### src/rtl/automatic_washing_machine.sv
// Washing machine program sequencer: door check, fill, dose, wash, drain, rinse, spin.
// Moore outputs are registered alongside the state so no input reaches an actuator combinationally.
module automatic_washing_machine (
  input  logic Clock,
  input  logic Reset,
  input  logic Start,
  input  logic Door_Close,
  input  logic Filled,
  input  logic Drained,
  input  logic Detergent_Added,
  input  logic Cycle_Timeout,
  input  logic Spin_Timeout,
  output logic Motor_on,
  output logic Fill_valve_on,
  output logic Drained_valve_on,
  output logic Door_Lock,
  output logic Done
);

  localparam int unsigned ACT_W = 5;

  typedef enum logic [2:0] {
    CHECK_DOOR    = 3'd0,
    FILL_WATER    = 3'd1,
    ADD_DETERGENT = 3'd2,
    CYCLE         = 3'd3,
    DRAIN_WATER   = 3'd4,
    SPIN          = 3'd5,
    DONE          = 3'd6
  } state_t;

  state_t             state, state_nxt;
  logic               rinse, rinse_nxt;
  logic [ACT_W-1:0]   act_nxt;

  // State, rinse flag and decoded actuator registers
  always_ff @(posedge Clock or negedge Reset) begin
    if (!Reset) begin
      state            <= CHECK_DOOR;
      rinse            <= 1'b0;
      Motor_on         <= 1'b0;
      Fill_valve_on    <= 1'b0;
      Drained_valve_on <= 1'b0;
      Door_Lock        <= 1'b0;
      Done             <= 1'b0;
    end else begin
      state <= state_nxt;
      rinse <= rinse_nxt;
      {Motor_on, Fill_valve_on, Drained_valve_on, Door_Lock, Done} <= act_nxt;
    end
  end

  // Next-state logic; only the current state's advance condition is looked at
  always_comb begin
    state_nxt = state;
    rinse_nxt = rinse;
    case (state)
      CHECK_DOOR: begin
        if (Start && Door_Close) begin
          state_nxt = FILL_WATER;
          rinse_nxt = 1'b0;
        end
      end
      FILL_WATER: begin
        if (Filled) state_nxt = rinse ? CYCLE : ADD_DETERGENT;
      end
      ADD_DETERGENT: begin
        if (Detergent_Added) state_nxt = CYCLE;
      end
      CYCLE: begin
        if (Cycle_Timeout) state_nxt = DRAIN_WATER;
      end
      DRAIN_WATER: begin
        if (Drained) begin
          if (rinse) begin
            state_nxt = SPIN;
          end else begin
            state_nxt = FILL_WATER;
            rinse_nxt = 1'b1;
          end
        end
      end
      SPIN: begin
        if (Spin_Timeout) state_nxt = DONE;
      end
      DONE: begin
        if (!Start) state_nxt = CHECK_DOOR;
      end
      default: state_nxt = CHECK_DOOR;
    endcase
  end

  // Actuator decode of the upcoming state: {motor, fill, drain, lock, done}
  always_comb begin
    act_nxt = ACT_W'(0);
    case (state_nxt)
      FILL_WATER:    act_nxt = 5'b01010;
      ADD_DETERGENT: act_nxt = 5'b00010;
      CYCLE:         act_nxt = 5'b10010;
      DRAIN_WATER:   act_nxt = 5'b00110;
      SPIN:          act_nxt = 5'b10110;
      DONE:          act_nxt = 5'b00001;
      default:       act_nxt = ACT_W'(0);
    endcase
  end

endmodule

### config.mk
export PLATFORM = asap7
export DESIGN_NAME = automatic_washing_machine
export DESIGN_NICKNAME = d
export VERILOG_FILES = /design/src/rtl/automatic_washing_machine.sv
export SDC_FILE = /design/constraint.sdc
export NUM_CORES = 1
export LEC_CHECK = 0
export BUFFER_PORTS_ARGS = -buffer_cell BUFx2_ASAP7_75t_R
export CORE_AREA = 1 1 5.1 5.3
export CORNER = WC
export DETAILED_ROUTE_END_ITERATION = 10
export DIE_AREA = 0 0 6.1 6.3
export PLACE_DENSITY = 0.69
export SETUP_SLACK_MARGIN = 2.0
export SLEW_MARGIN = 20
export SYNTH_ARGS = -nofsm -noshare
export SYNTH_HDL_FRONTEND = slang
export SYNTH_SLANG_ARGS = --single-unit
### constraint.sdc
# times in ps, capacitances in fF
create_clock -name Clock -period 310 [get_ports Clock]
set_input_delay 93 -clock Clock [delete_from_list [all_inputs] [get_ports Clock]]
set_output_delay 93 -clock Clock [all_outputs]
set_load 1 [all_outputs]
==> results.md, run 1 <==
Floorplanning:
- The die is approximately 6 µm wide.
- The full die area is 38.43 µm².
- The cell row count is 15.
- 14 I/O pins were placed.
- The height of the chip is around 6.3 µm.
- For this configuration, the core starts out at a cell density of about 44%.
- The area inside the core boundary is about 16 µm².

Setup path:
- The critical path start-end classification is reg -> reg.
- The critical path data required time is between 300 and 400 ps.
- STA puts the critical path data arrival time at between 400 and 500 ps.
- Along the worst path, the maximum fanout reaches 5.
- STA classifies the critical path endpoint as a register.
- STA classifies the critical path startpoint as a register.

Placed design:
- The placed standard-cell area is approximately 10 µm².
- In this run the tool buffered the top-level ports with 13 buffer cells.
- Summed over all nets, the half-perimeter wirelength after detailed placement is between 100 and 150 µm.
- The placer's final routability congestion estimate is 0.4691.
- Prior to clock tree synthesis, the placed netlist has a worst setup slack of -47.82 ps.

Layout:
- Cells with a size suffix above 1 make up 51.09% of the layout.
- In the layout the commonest cells are BUFx2, DFFASRHQNx1, TIEHIx1, INVx1, BUFx3.
- The post-route core utilization is between 60% and 70%.
- The final net count is just over 100.
- The leading cell type in the layout, fill and taps excluded is BUFx2.
- The area of all placed cells without fillers is 10.92 µm².
- The count of fill cells added during filler insertion is 102.
- The number of antenna diodes in the final layout is 0.
- The area overhead of the layout relative to synthesis is 51.31%.

Route:
- The routed design has ~140 µm of wire.
- The post-detailed-route wirelength per cell is 1.123 µm.
- In the routed layout, each cell is associated on average with a via count of ~5.0.
- The DRC violation count after routing is 0.
- The first routing iteration left 18 violations.
- The first TritonRoute pass finished after 2 iterations.
- The number of routed nets with antenna violations is 0.
- The via count is between 600 and 700.

Run status:
- The final reports fail on negative setup slack.
- The flow ran to the end, but the final reports show violations.

Synth:
- Summed over all instances, the cell type with the most area after synthesis is DFFASRHQNx1.
- Sequential elements use a little under half of the synthesized area.
- Synthesis handed over a netlist of 52 instances.
- Summing every instance area after synthesis gives approximately 7.2 µm².
- The top cell type by area accounts for around 47% of the synthesized area.
- Yosys attributes the largest share of cell area to DFFASRHQNx1, INVx1, AND4x1, OR4x1, BUFx6f.
- The unique cell type count in the Yosys netlist is 22.
- The register bit count reported by yosys is 9.
- For this run, the number of Yosys warnings is 1.
- The average cell area after synthesis is about 0.14 µm².

STA:
- Setup repair after global routing could not meet its margin everywhere.
- The count of endpoints failing hold in the final timing report is 0.
- Clock skew on the completed layout was measured at 4.109 ps.
- The measured slew at the worst slew-check pin is 76.71 ps.
- The number of pins with negative max-slew slack in the final report was 0.
- The fraction of the cycle the final worst path needs is 116.3%.
- After layout, the minimum clock period comes to 360.4 ps.
- The relative slew slack is about three quarters.
- Setup slack on the critical path of the routed design comes to -50.43 ps.
- The highest achievable clock rate is about 2800 MHz.
- The final count of negative-setup-slack endpoints is 7.

Flow run:
- The number of maximum-capacitance violations is 0.

Clock network:
- The quantity of hold-fixing buffers added after cts is 0.
- The clock drives 9 sinks.
- The clock transition time at the flip-flop clock pins of the worst setup and hold paths is ~26 ps.
- The insertion delay of the later-clocked pin in the worst-skew pair is 56 ps.
- The root buffer cell chosen for the clock tree is BUFx2.
- The maximum clock insertion buffer count is 2.
- Counting the buffers created by CTS gives 3.
- The maximum level of the CTS H-tree is 1.
- TritonCTS built the clock tree.

Power and ir drop:
- Power spread over the standard cell area amounts to around 16,000 nW/µm².
- In this run, flip-flops and latches consume between 20 and 30% of the power.
- The largest voltage drop on the vdd net is 5024 µV.
- The switching power total is around 60 µW.
- In this run, the combinational gates consume between 60% and 70% of the power.
- In this run switching power makes up 35.44% of total power.
- For this design the static power due to leakage is about 110 nW.
- The share of total power in the clock network is between 10% and 20%.
- The design draws 170.1 µW.
- The cell-internal power is roughly 110 µW.

Global route:
- The first global-routing pass estimated 230 µm of wire.
- The aggregate global-route resource usage is 4.921%.
- Entering global routing, the biggest net connects 10 pins.
- The final global-route overflow total is 0.
- The via count of the first global-routing pass is just over 600.

Hold path:
- The min-delay analysis places its worst path in the category in -> async.
==> through the flow <==
| stage | setup TNS (ps) | cells | hold WS, ps |
|---|---|---|---|
| floorplan | -153.5 | 60 | 64.75 |
| global placement | -224.5 | 116 | 97.97 |
| detailed placement | -251.7 | 116 | 98.49 |
| CTS | -275.6 | 122 | 33.68 |
| global route | -335.0 | 122 | 31.58 |
| finish | -286.7 | 122 | 33.09 |
==> metal layers <==
metal / up-vias / track usage [%] / wire length (µm)
M1: 241 / - / -
M2: 313 / 8.229 / 42
M3: 39 / 10.01 / 72
M4: 11 / 3.211 / 13
M5: 0 / 2.720 / 9
M6: 0 / 0 / 0
M7: - / 0 / 0
==> synthesized netlist by cell type (all sizes together) <==
master,instances
OR2,1
AND2,3
OA211,2
AND4,3
TIEHI,1
NOR2,1
AO21,2
AOI21,2
DFFASRHQN,9
OR4,3
NAND3,1
NAND2,3
INV,12
AND5,1
OR3,3
BUF,2
AND3,3
==> final timing paths <==
check	from	end	slack, ps	cells past startpoint
worst max-delay path	state[2]	Door_Lock	-50	5
worst min-delay path	Reset	Drained_valve_on	33	1
worst max register to register	state[2]	Door_Lock	-50	5
worst min register to register	rinse	rinse	124	2
max in group asynchronous	Reset	Done	256	1
min in group Clock	rinse	rinse	124	2
==> critical path, cell delays in order (launching register included) <==
cell and delay, ps:
DFFASRHQNx1 117, BUFx6f 44, AND2x4 29, OA211x2 51, OR4x1 69, AO21x2 44
==> cell families (layout without fill, tap and decap cells) <==
logic type | count (synthesis) | count (layout) | share of synthesized area, %
buf+inv | 14 | 46 | 11.92
other cells | 1 | 9 | 0.6061
compound gates | 6 | 6 | 9.091
flops | 9 | 9 | 47.27
simple gates | 22 | 22 | 31.11
==> power by group through the flow <==
stage,Clock (mW),Combinational (mW),Sequential (mW)
2_1_floorplan,0,0.0672,0.0482
3_3_place_gp,0,0.0894,0.0493
3_5_place_dp,0,0.0906,0.0496
4_1_cts,0.0190,0.0998,0.0490
5_1_grt,0.0199,0.107,0.0496
6_report,0.0188,0.102,0.0491
==> flip-flops by register name, summed over array words and instances (netlist names) <==
| name | count |
|---|---|
| Done | 1 |
| Door_Lock | 1 |
| rinse | 1 |
| Fill_valve_on | 1 |
| Motor_on | 1 |
| Drained_valve_on | 1 |
| state | 3 |
==> layout make-up <==
class / count / area [µm²] / share of cell area, %
Sequential cell: 9 / 3.412 / 31.24
Tap cell: 30 / 0.8748 / 8.011
Inverter: 12 / 0.5686 / 5.207
Clock buffer: 4 / 0.2916 / 2.670
Tie cell: 9 / 0.3937 / 3.605
Multi-Input combinational cell: 28 / 2.960 / 27.10
Timing Repair Buffer: 30 / 2.420 / 22.16
==> timing repair <==
item                                    in CTS  in global routing
cloned                                       0                  0
endpoints found under the setup margin       8                  8
setup buffers                                2                  0
pin swaps                                    4                  6
resized for setup                            6                  2
No activity file was read; power rests on OpenSTA's default activity.
==> run 2, diff against run 1 <==
--- a/config.mk
+++ b/config.mk
@@ -6,11 +6,13 @@
 export NUM_CORES = 1
 export LEC_CHECK = 0
 export BUFFER_PORTS_ARGS = -buffer_cell BUFx2_ASAP7_75t_R
-export CORE_AREA = 1 1 5.1 5.3
+export CELL_PAD_IN_SITES_DETAIL_PLACEMENT = 1
+export CELL_PAD_IN_SITES_GLOBAL_PLACEMENT = 1
+export CORE_MARGIN = 1
+export CORE_UTILIZATION = 36
 export CORNER = WC
 export DETAILED_ROUTE_END_ITERATION = 10
-export DIE_AREA = 0 0 6.1 6.3
-export PLACE_DENSITY = 0.69
+export PLACE_DENSITY = 0.72
 export SETUP_SLACK_MARGIN = 2.0
 export SLEW_MARGIN = 20
 export SYNTH_ARGS = -nofsm -noshare
==> run 2 against run 1 <==
Effect of this change: the flow still finishes with violations (negative setup slack); global-route usage increased by 0.60 points; final cell count rose by 0.82%; design area fell by 0.27%; largest power group unchanged; clock skew fell by 0.56 ps; setup slack better by 1.0 ps; largest cell class unchanged; flip-flop and latch count unchanged; clock-buffer cell count unchanged; register-to-register slack hardly changed; sequential share of layout area up 0.083 points; critical path depth stayed put; wire length increased by 21%; clock power grew 7%.
==> results.md, run 2 (synthesized netlist as in run 1, its figures left out) <==
Layout:
- The final net count came to 101 (was 102).
- The fraction of layout cells with a size suffix above 1 was 50.55% (was 51.09%).
- The area of all placed cells without fillers came to 10.89 µm² (was 10.92 µm²).
- The leading cell type in the layout, fill and taps excluded is BUFx2 (unchanged).
- The number of flip-flops in the largest register is 3 (unchanged).
- The total inserted antenna cells is 0 (unchanged).
- The count of fill cells added during filler insertion was 158 (was 102).
- The register bank with the most flops was state (unchanged).
- Most frequent cells in the layout: BUFx2, DFFASRHQNx1, TIEHIx1, INVx1, BUFx3 (unchanged).
- The area overhead of the layout relative to synthesis came to 50.91% (was 51.31%).

Floorplanning:
- The full die area came to 41.95 µm² (was 38.43 µm²).
- The area inside the core boundary was 19.13 µm² (was 16.40 µm²).
- The number of top-level pins is 14 (unchanged).
- The cell row count is 16 (was 15).
- The chip width is 6.477 µm (was 6.100 µm).
- The height of the chip was 6.477 µm (was 6.300 µm).
- The initial standard-cell utilization of the core is 37.73% (was 44.00%).

Clock network:
- The number of CTS-inserted buffers is 3 (unchanged).
- The cell at the root of the clock tree is BUFx2 (unchanged).
- The maximum clock insertion buffer count is 2 (unchanged).
- The count of clock tree sinks is 9 (unchanged).
- The maximum level of the CTS H-tree is 1 (unchanged).
- The clock transition time at the flip-flop clock pins of the worst setup and hold paths came to 29 ps (was 26 ps).
- The TritonCTS clock tree was done (unchanged).
- The insertion delay of the later-clocked pin in the worst-skew pair is 58 ps (was 56 ps).

Setup path:
- Crit path cell chain: INVx2 > OR3x1 > OA211x2 > NAND3x1 > AND2x2 (was BUFx6f > AND2x4 > OA211x2 > OR4x1 > AO21x2).
- The critical path data required time is 340 ps (was 360 ps).
- The combined buffer and inverter count along the critical path came to 1 (unchanged).
- The nature of the critical path endpoint is a register (unchanged).
- The cell with the largest stage delay on the worst path is DFFASRHQNx1 (unchanged).
- The nature of the critical path startpoint is a register (unchanged).
- The kind of cell adding the most delay to the critical path is simple AND/OR/NAND/NOR gates (was flip-flops).
- The critical path start-end classification is reg -> reg (unchanged).
- The data arrival at the endpoint of the critical path is 389 ps (was 411 ps).
- The delay of the slowest cell on the worst path is 113 ps (was 117 ps).
- The highest fanout seen on the critical path came to 5 (unchanged).

Placed design:
- The placer's final routability congestion estimate is 0.4642 (was 0.4691).
- The detailed placer's ending HPWL is 134 µm (was 115.9 µm).
- The placed standard-cell area was 10.37 µm² (was 10.28 µm²).
- The number of I/O port buffers came to 13 (unchanged).

Power and ir drop:
- The leakage component of the power came to 114.1 nW (was 111.8 nW).
- The largest voltage drop on the vdd net is 3665 µV (was 5024 µV).
- The power per cell area is 15,630 nW/µm² (was 15,580 nW/µm²).

Route:
- The total detailed-routing wirelength is 166 µm (was 137 µm).
- The amount of wire on M3 after detailed routing is 87 µm (was 72 µm).
- The via count is 609 (was 604).
- The M2 wire length is 60 µm (was 42 µm).
- The DRC violation count after routing is 0 (unchanged).
- The top routing layer in use is M5 (unchanged).
- The violation count after the first detailed-route iteration is 8 (was 18).
- The wire length on M4 came to 8 µm (was 13 µm).
- The detailed-route vias per instance came to 4.951 (about the same).
- The number of routed nets with antenna violations is 0 (unchanged).
- The number of detailed-route iterations in the first pass was 2 (unchanged).
- The post-detailed-route wirelength per cell is 1.350 µm (was 1.123 µm).

STA:
- RSZ-0062 raised after global routing: true (unchanged).
- The count of endpoints failing hold in the final timing report is 0 (unchanged).
- The number of pins with negative max-slew slack in the final report came to 0 (unchanged).
- The final count of negative-setup-slack endpoints is 9 (was 7).
- The measured slew at the worst slew-check pin was 77.36 ps (was 76.71 ps).
- The worst hold slack is 31.50 ps (was 33.09 ps).
- The final worst setup slack came to -49.39 ps (was -50.43 ps).
- The minimum clock period after layout is 359.4 ps (was 360.4 ps).
- The highest achievable clock rate was 2783 MHz (was 2774 MHz).
- The maximum clock skew at final layout is 3.547 ps (was 4.109 ps).
- The fraction of the cycle the final worst path needs came to 115.9% (was 116.3%).
- The relative slew slack is 75.82% (was 76.03%).

Flow run:
- The number of maximum-capacitance violations is 0 (unchanged).

Global route:
- The wire length of the first global-routing pass is 281 µm (was 230 µm).
- The via count of the first global-routing pass was 635 (was 609).
- The final global-route overflow total is 0 (unchanged).
- The aggregate global-route resource usage is 5.518% (was 4.921%).
- The maximum number of pins on one net before global-route repair is 10 (unchanged).

Run status:
- Violated checks: negative setup slack (unchanged).
- Status: finished with violations (unchanged).

Hold path:
- The class of the most critical hold timing path is in -> async (unchanged).
-- run 2: cell count changes in the layout (fill, tap and decap cells not counted), sizes merged --
cell	change
BUF	-1
-- run 2: worst paths after layout --
check                                   from  endpoint  slack (ps)  cells past startpoint
min in group Clock              Spin_Timeout      Done         117                      5
worst min-delay path                   Reset  state[0]          31                      1
worst max register to register      state[0]  Motor_on         -49                      5
max in group asynchronous              Reset  Motor_on         258                      1
worst min register to register         rinse     rinse         131                      2
worst max-delay path                state[0]  Motor_on         -49                      5
-- run 2: repair_timing --
item	CTS	global route
pin swaps	9	3
setup endpoints to repair	9	9
gates resized for setup	6	1
hold buffers	0	0
setup buffers	2	0
-- run 2: power breakdown --
part           leakage [nW]  switching [mW]  total, mW  internal (mW)
Clock                  3.77         0.00996     0.0201         0.0101
Sequential             19.3         0.00806     0.0483         0.0402
Combinational          91.0          0.0439      0.102         0.0578
-- run 2: per-layer routing --
layer / up-vias / track usage (%)
M6: 0 / 0
M7: - / 0
M3: 27 / 11.56
M2: 333 / 10.50
M4: 10 / 1.300
M1: 239 / -
M5: 0 / 3.689
-- run 2: layout make-up --
type                    instances  area [µm²]  share of cell area, %
flip-flops and latches          9       3.412                  31.33
multi-input cells              28       2.916                  26.77
repair buffers                 29       2.347                  21.55
well taps                      32      0.9331                  8.568
inverters                      12      0.5978                  5.489
tie cells                       9      0.3937                  3.614
clock buffers                   4      0.2916                  2.677
-- run 2: through the flow --
step	setup TNS, ps	total power [mW]	util (%)	cells	worst slack [ps]
2_1_floorplan	-153.5	0.1155	-	60	-45.12
3_3_place_gp	-246.7	0.1422	54.19	118	-41.65
3_5_place_dp	-278.0	0.1440	54.19	118	-47.38
4_1_cts	-284.4	0.1701	56.86	123	-46.88
5_1_grt	-366.1	0.1777	56.94	123	-56.66
6_report	-301.0	0.1703	56.94	123	-49.39
==> run 3, diff against run 2 <==
--- a/config.mk
+++ b/config.mk
@@ -5,14 +5,14 @@
 export SDC_FILE = /design/constraint.sdc
 export NUM_CORES = 1
 export LEC_CHECK = 0
-export BUFFER_PORTS_ARGS = -buffer_cell BUFx2_ASAP7_75t_R
 export CELL_PAD_IN_SITES_DETAIL_PLACEMENT = 1
 export CELL_PAD_IN_SITES_GLOBAL_PLACEMENT = 1
 export CORE_MARGIN = 1
-export CORE_UTILIZATION = 36
+export CORE_UTILIZATION = 41
 export CORNER = WC
 export DETAILED_ROUTE_END_ITERATION = 10
-export PLACE_DENSITY = 0.72
+export DONT_BUFFER_PORTS = 1
+export PLACE_DENSITY = 0.71
 export SETUP_SLACK_MARGIN = 2.0
 export SLEW_MARGIN = 20
 export SYNTH_ARGS = -nofsm -noshare
==> run 3 against run 2 <==
Effect of this change: the run still ends with negative setup slack unresolved; critical path type unchanged; power down 0.14%; via count decreased by 5.4%; die area decreased by 8.5%; first-iteration DRC count rose by 63%; setup slack worse by 0.83 ps; sequential share of layout area up 1.9 points; clock power about the same.
==> results.md, run 3 (synthesized netlist as in run 1, its figures left out) <==
STA:
- The final count of negative-setup-slack endpoints came to 9 (unchanged).
- The maximum clock skew at final layout came to 5.483 ps (was 3.547 ps).
- The count of endpoints failing hold in the final timing report came to 0 (unchanged).
- The highest achievable clock rate is 2776 MHz (was 2783 MHz).
- The minimum clock period after layout is 360.2 ps (was 359.4 ps).
- The sum of negative setup slack came to -291.1 ps (was -301.0 ps).
- The measured slew at the worst slew-check pin is 75.29 ps (was 77.36 ps).
- The relative slew slack is 76.47% (was 75.82%).
- The final worst setup slack is -50.22 ps (was -49.39 ps).
- The fraction of the cycle the final worst path needs is 116.2% (was 115.9%).
- RSZ-0062 raised after global routing: true (unchanged).
- The number of pins with negative max-slew slack in the final report is 0 (unchanged).

Setup path:
- The data arrival at the endpoint of the critical path is 389 ps (about the same).
- The highest fanout seen on the critical path is 5 (unchanged).
- The critical path start-end classification was reg -> reg (unchanged).
- The origin of the critical flop-to-flop path is state[0] (unchanged).
- The nature of the critical path endpoint is a register (unchanged).
- The logic depth of the worst register-to-register path is 5 (unchanged).
- The nature of the critical path startpoint was a register (unchanged).
- The setup slack of the most critical reg-to-reg path came to -50 ps (was -49 ps).
- The destination of the worst register-to-register timing path was Door_Lock (was Motor_on).
- The critical path data required time is 338 ps (was 340 ps).

Global route:
- The final global-route overflow total was 0 (unchanged).
- The wire length of the first global-routing pass is 247 µm (was 281 µm).
- The aggregate global-route resource usage is 5.817% (was 5.518%).
- The maximum number of pins on one net before global-route repair is 10 (unchanged).
- The via count of the first global-routing pass is 601 (was 635).

Placed design:
- The placer's final routability congestion estimate is 0.4846 (was 0.4642).
- The worst setup slack after placement is -48.39 ps (was -47.38 ps).
- The number of I/O port buffers is 0 (was 13).
- The detailed placer's ending HPWL is 115.2 µm (was 134 µm).
- The placed standard-cell area is 9.113 µm² (was 10.37 µm²).
- The total instance count after detailed placement is 99 (was 118).

Route:
- The number of routed nets with antenna violations is 0 (unchanged).
- The number of detailed-route iterations in the first pass is 2 (unchanged).
- The via count is 576 (was 609).
- The DRC violation count after routing is 0 (unchanged).
- The total detailed-routing wirelength is 158 µm (was 166 µm).
- The violation count after the first detailed-route iteration is 13 (was 8).
- The post-detailed-route wirelength per cell was 1.450 µm (was 1.350 µm).
- The detailed-route vias per instance is 5.284 (was 4.951).

Power and ir drop:
- The cell-internal power was 108.0 µW (was 108.2 µW).
- The power per cell area was 16,560 nW/µm² (was 15,630 nW/µm²).
- The largest voltage drop on the vdd net is 3498 µV (was 3665 µV).
- The switching power total is 61.95 µW (was 61.96 µW).
- The share of total power in the clock network came to 11.7% (was 11.8%).
- The relative contribution of sequential cells to total power is 28.1% (was 28.4%).
- The fraction of power spent switching nets was 36.43% (was 36.39%).
- The leakage component of the power is 103.6 nW (was 114.1 nW).
- The power share of the combinational group is 60.1% (was 59.8%).

Layout:
- The final net count is 89 (was 101).
- The post-route core utilization was 60.95% (was 56.94%).
- The number of standard cells in the final layout excluding fillers is 109 (was 123).
- The number of flip-flops in the largest register is 3 (unchanged).
- Most frequent cells in the layout: BUFx2, DFFASRHQNx1, TIEHIx1, INVx1, BUFx3 (unchanged).
- The leading cell type in the layout, fill and taps excluded is BUFx2 (unchanged).
- The area of all placed cells without fillers was 10.26 µm² (was 10.89 µm²).
- The area overhead of the layout relative to synthesis is 42.22% (was 50.91%).
- The register bank with the most flops is state (unchanged).
- The fraction of layout cells with a size suffix above 1 was 45.57% (was 50.55%).
- The total inserted antenna cells is 0 (unchanged).

Floorplanning:
- The area inside the core boundary is 16.84 µm² (was 19.13 µm²).
- The full die area came to 38.38 µm² (was 41.95 µm²).
- The cell row count is 15 (was 16).
- The initial standard-cell utilization of the core is 42.86% (was 37.73%).
- The height of the chip is 6.195 µm (was 6.477 µm).
- The number of top-level pins is 14 (unchanged).
- The chip width is 6.195 µm (was 6.477 µm).

Clock network:
- The clock transition time at the flip-flop clock pins of the worst setup and hold paths is 30 ps (was 29 ps).
- The insertion delay of the later-clocked pin in the worst-skew pair came to 59 ps (was 58 ps).
- The TritonCTS clock tree is done (unchanged).
- The maximum clock insertion buffer count is 2 (unchanged).
- The number of CTS-inserted buffers is 3 (unchanged).
- The maximum level of the CTS H-tree was 1 (unchanged).
- The cell at the root of the clock tree is BUFx2 (unchanged).
- The count of clock tree sinks is 9 (unchanged).

Run status:
- Violated checks: negative setup slack (unchanged).
- Status: finished with violations (unchanged).

Hold path:
- The class of the most critical hold timing path is in -> async (unchanged).

Flow run:
- The number of maximum-capacitance violations is 0 (unchanged).
run 3: cell types whose count changed in the layout (fill, tap and decap cells not counted), sizes merged:
cell  delta
BUF     -12
run 3: metal layers:
layer / track usage [%] / vias up / routed length [µm]
M1: - / 215 / -
M7: 0 / - / 0
M5: 4.202 / 0 / 13
M4: 3.396 / 13 / 18
M6: 0 / 0 / 0
M2: 9.422 / 313 / 48
M3: 11.78 / 35 / 77
run 3: power groups by stage:
stage                     clock (mW)  combinational, mW  sequential (mW)
final                         0.0200              0.102           0.0478
after global routing          0.0213              0.107           0.0486
after CTS                     0.0202              0.102           0.0477
after detailed placement           0             0.0854           0.0485
after global placement             0             0.0844           0.0484
after floorplan                    0             0.0672           0.0482
run 3: worst max-delay path by stage:
stage	from	end	slack [ps]	cells past startpoint
floorplan	state[1]	Door_Lock	-45	6
global placement	state[2]	Door_Lock	-43	6
detailed placement	state[0]	Door_Lock	-48	6
CTS	state[0]	Motor_on	-49	6
global route	state[0]	Door_Lock	-59	6
finish	state[0]	Door_Lock	-50	5
run 3: cell type report:
class | instances | area, µm²
clock buffer | 4 | 0.2916
fill | 132 | 6.576
inverter | 12 | 0.5978
multi-input combinational | 28 | 3.149
sequential | 9 | 3.412
tap | 30 | 0.8748
tie | 9 | 0.3937
timing repair buffer | 17 | 1.545
run 3: through the flow:
| step | hold slack [ps] | total power [mW] |
|---|---|---|
| floorplan | 64.75 | 0.1155 |
| global placement | 65.00 | 0.1328 |
| detailed placement | 64.93 | 0.1339 |
| CTS | 29.31 | 0.1697 |
| global route | 26.59 | 0.1766 |
| finish | 29.45 | 0.1700 |
run 3: what timing repair did:
item / CTS / global route
hold endpoints to repair: 9 / 0
endpoints found under the setup margin: 9 / 9
setup buffers: 5 / 1
gates cloned: 0 / 0
pin swaps: 13 / 6
hold buffers: 1 / 0
resized for setup: 10 / 2
run 3: critical path, stage by stage, from the launching register on:
cell and delay (ps):
DFFASRHQNx1 113, INVx2 33, OR3x1 54, OA211x2 62
NAND3x1 32, AO21x2 35
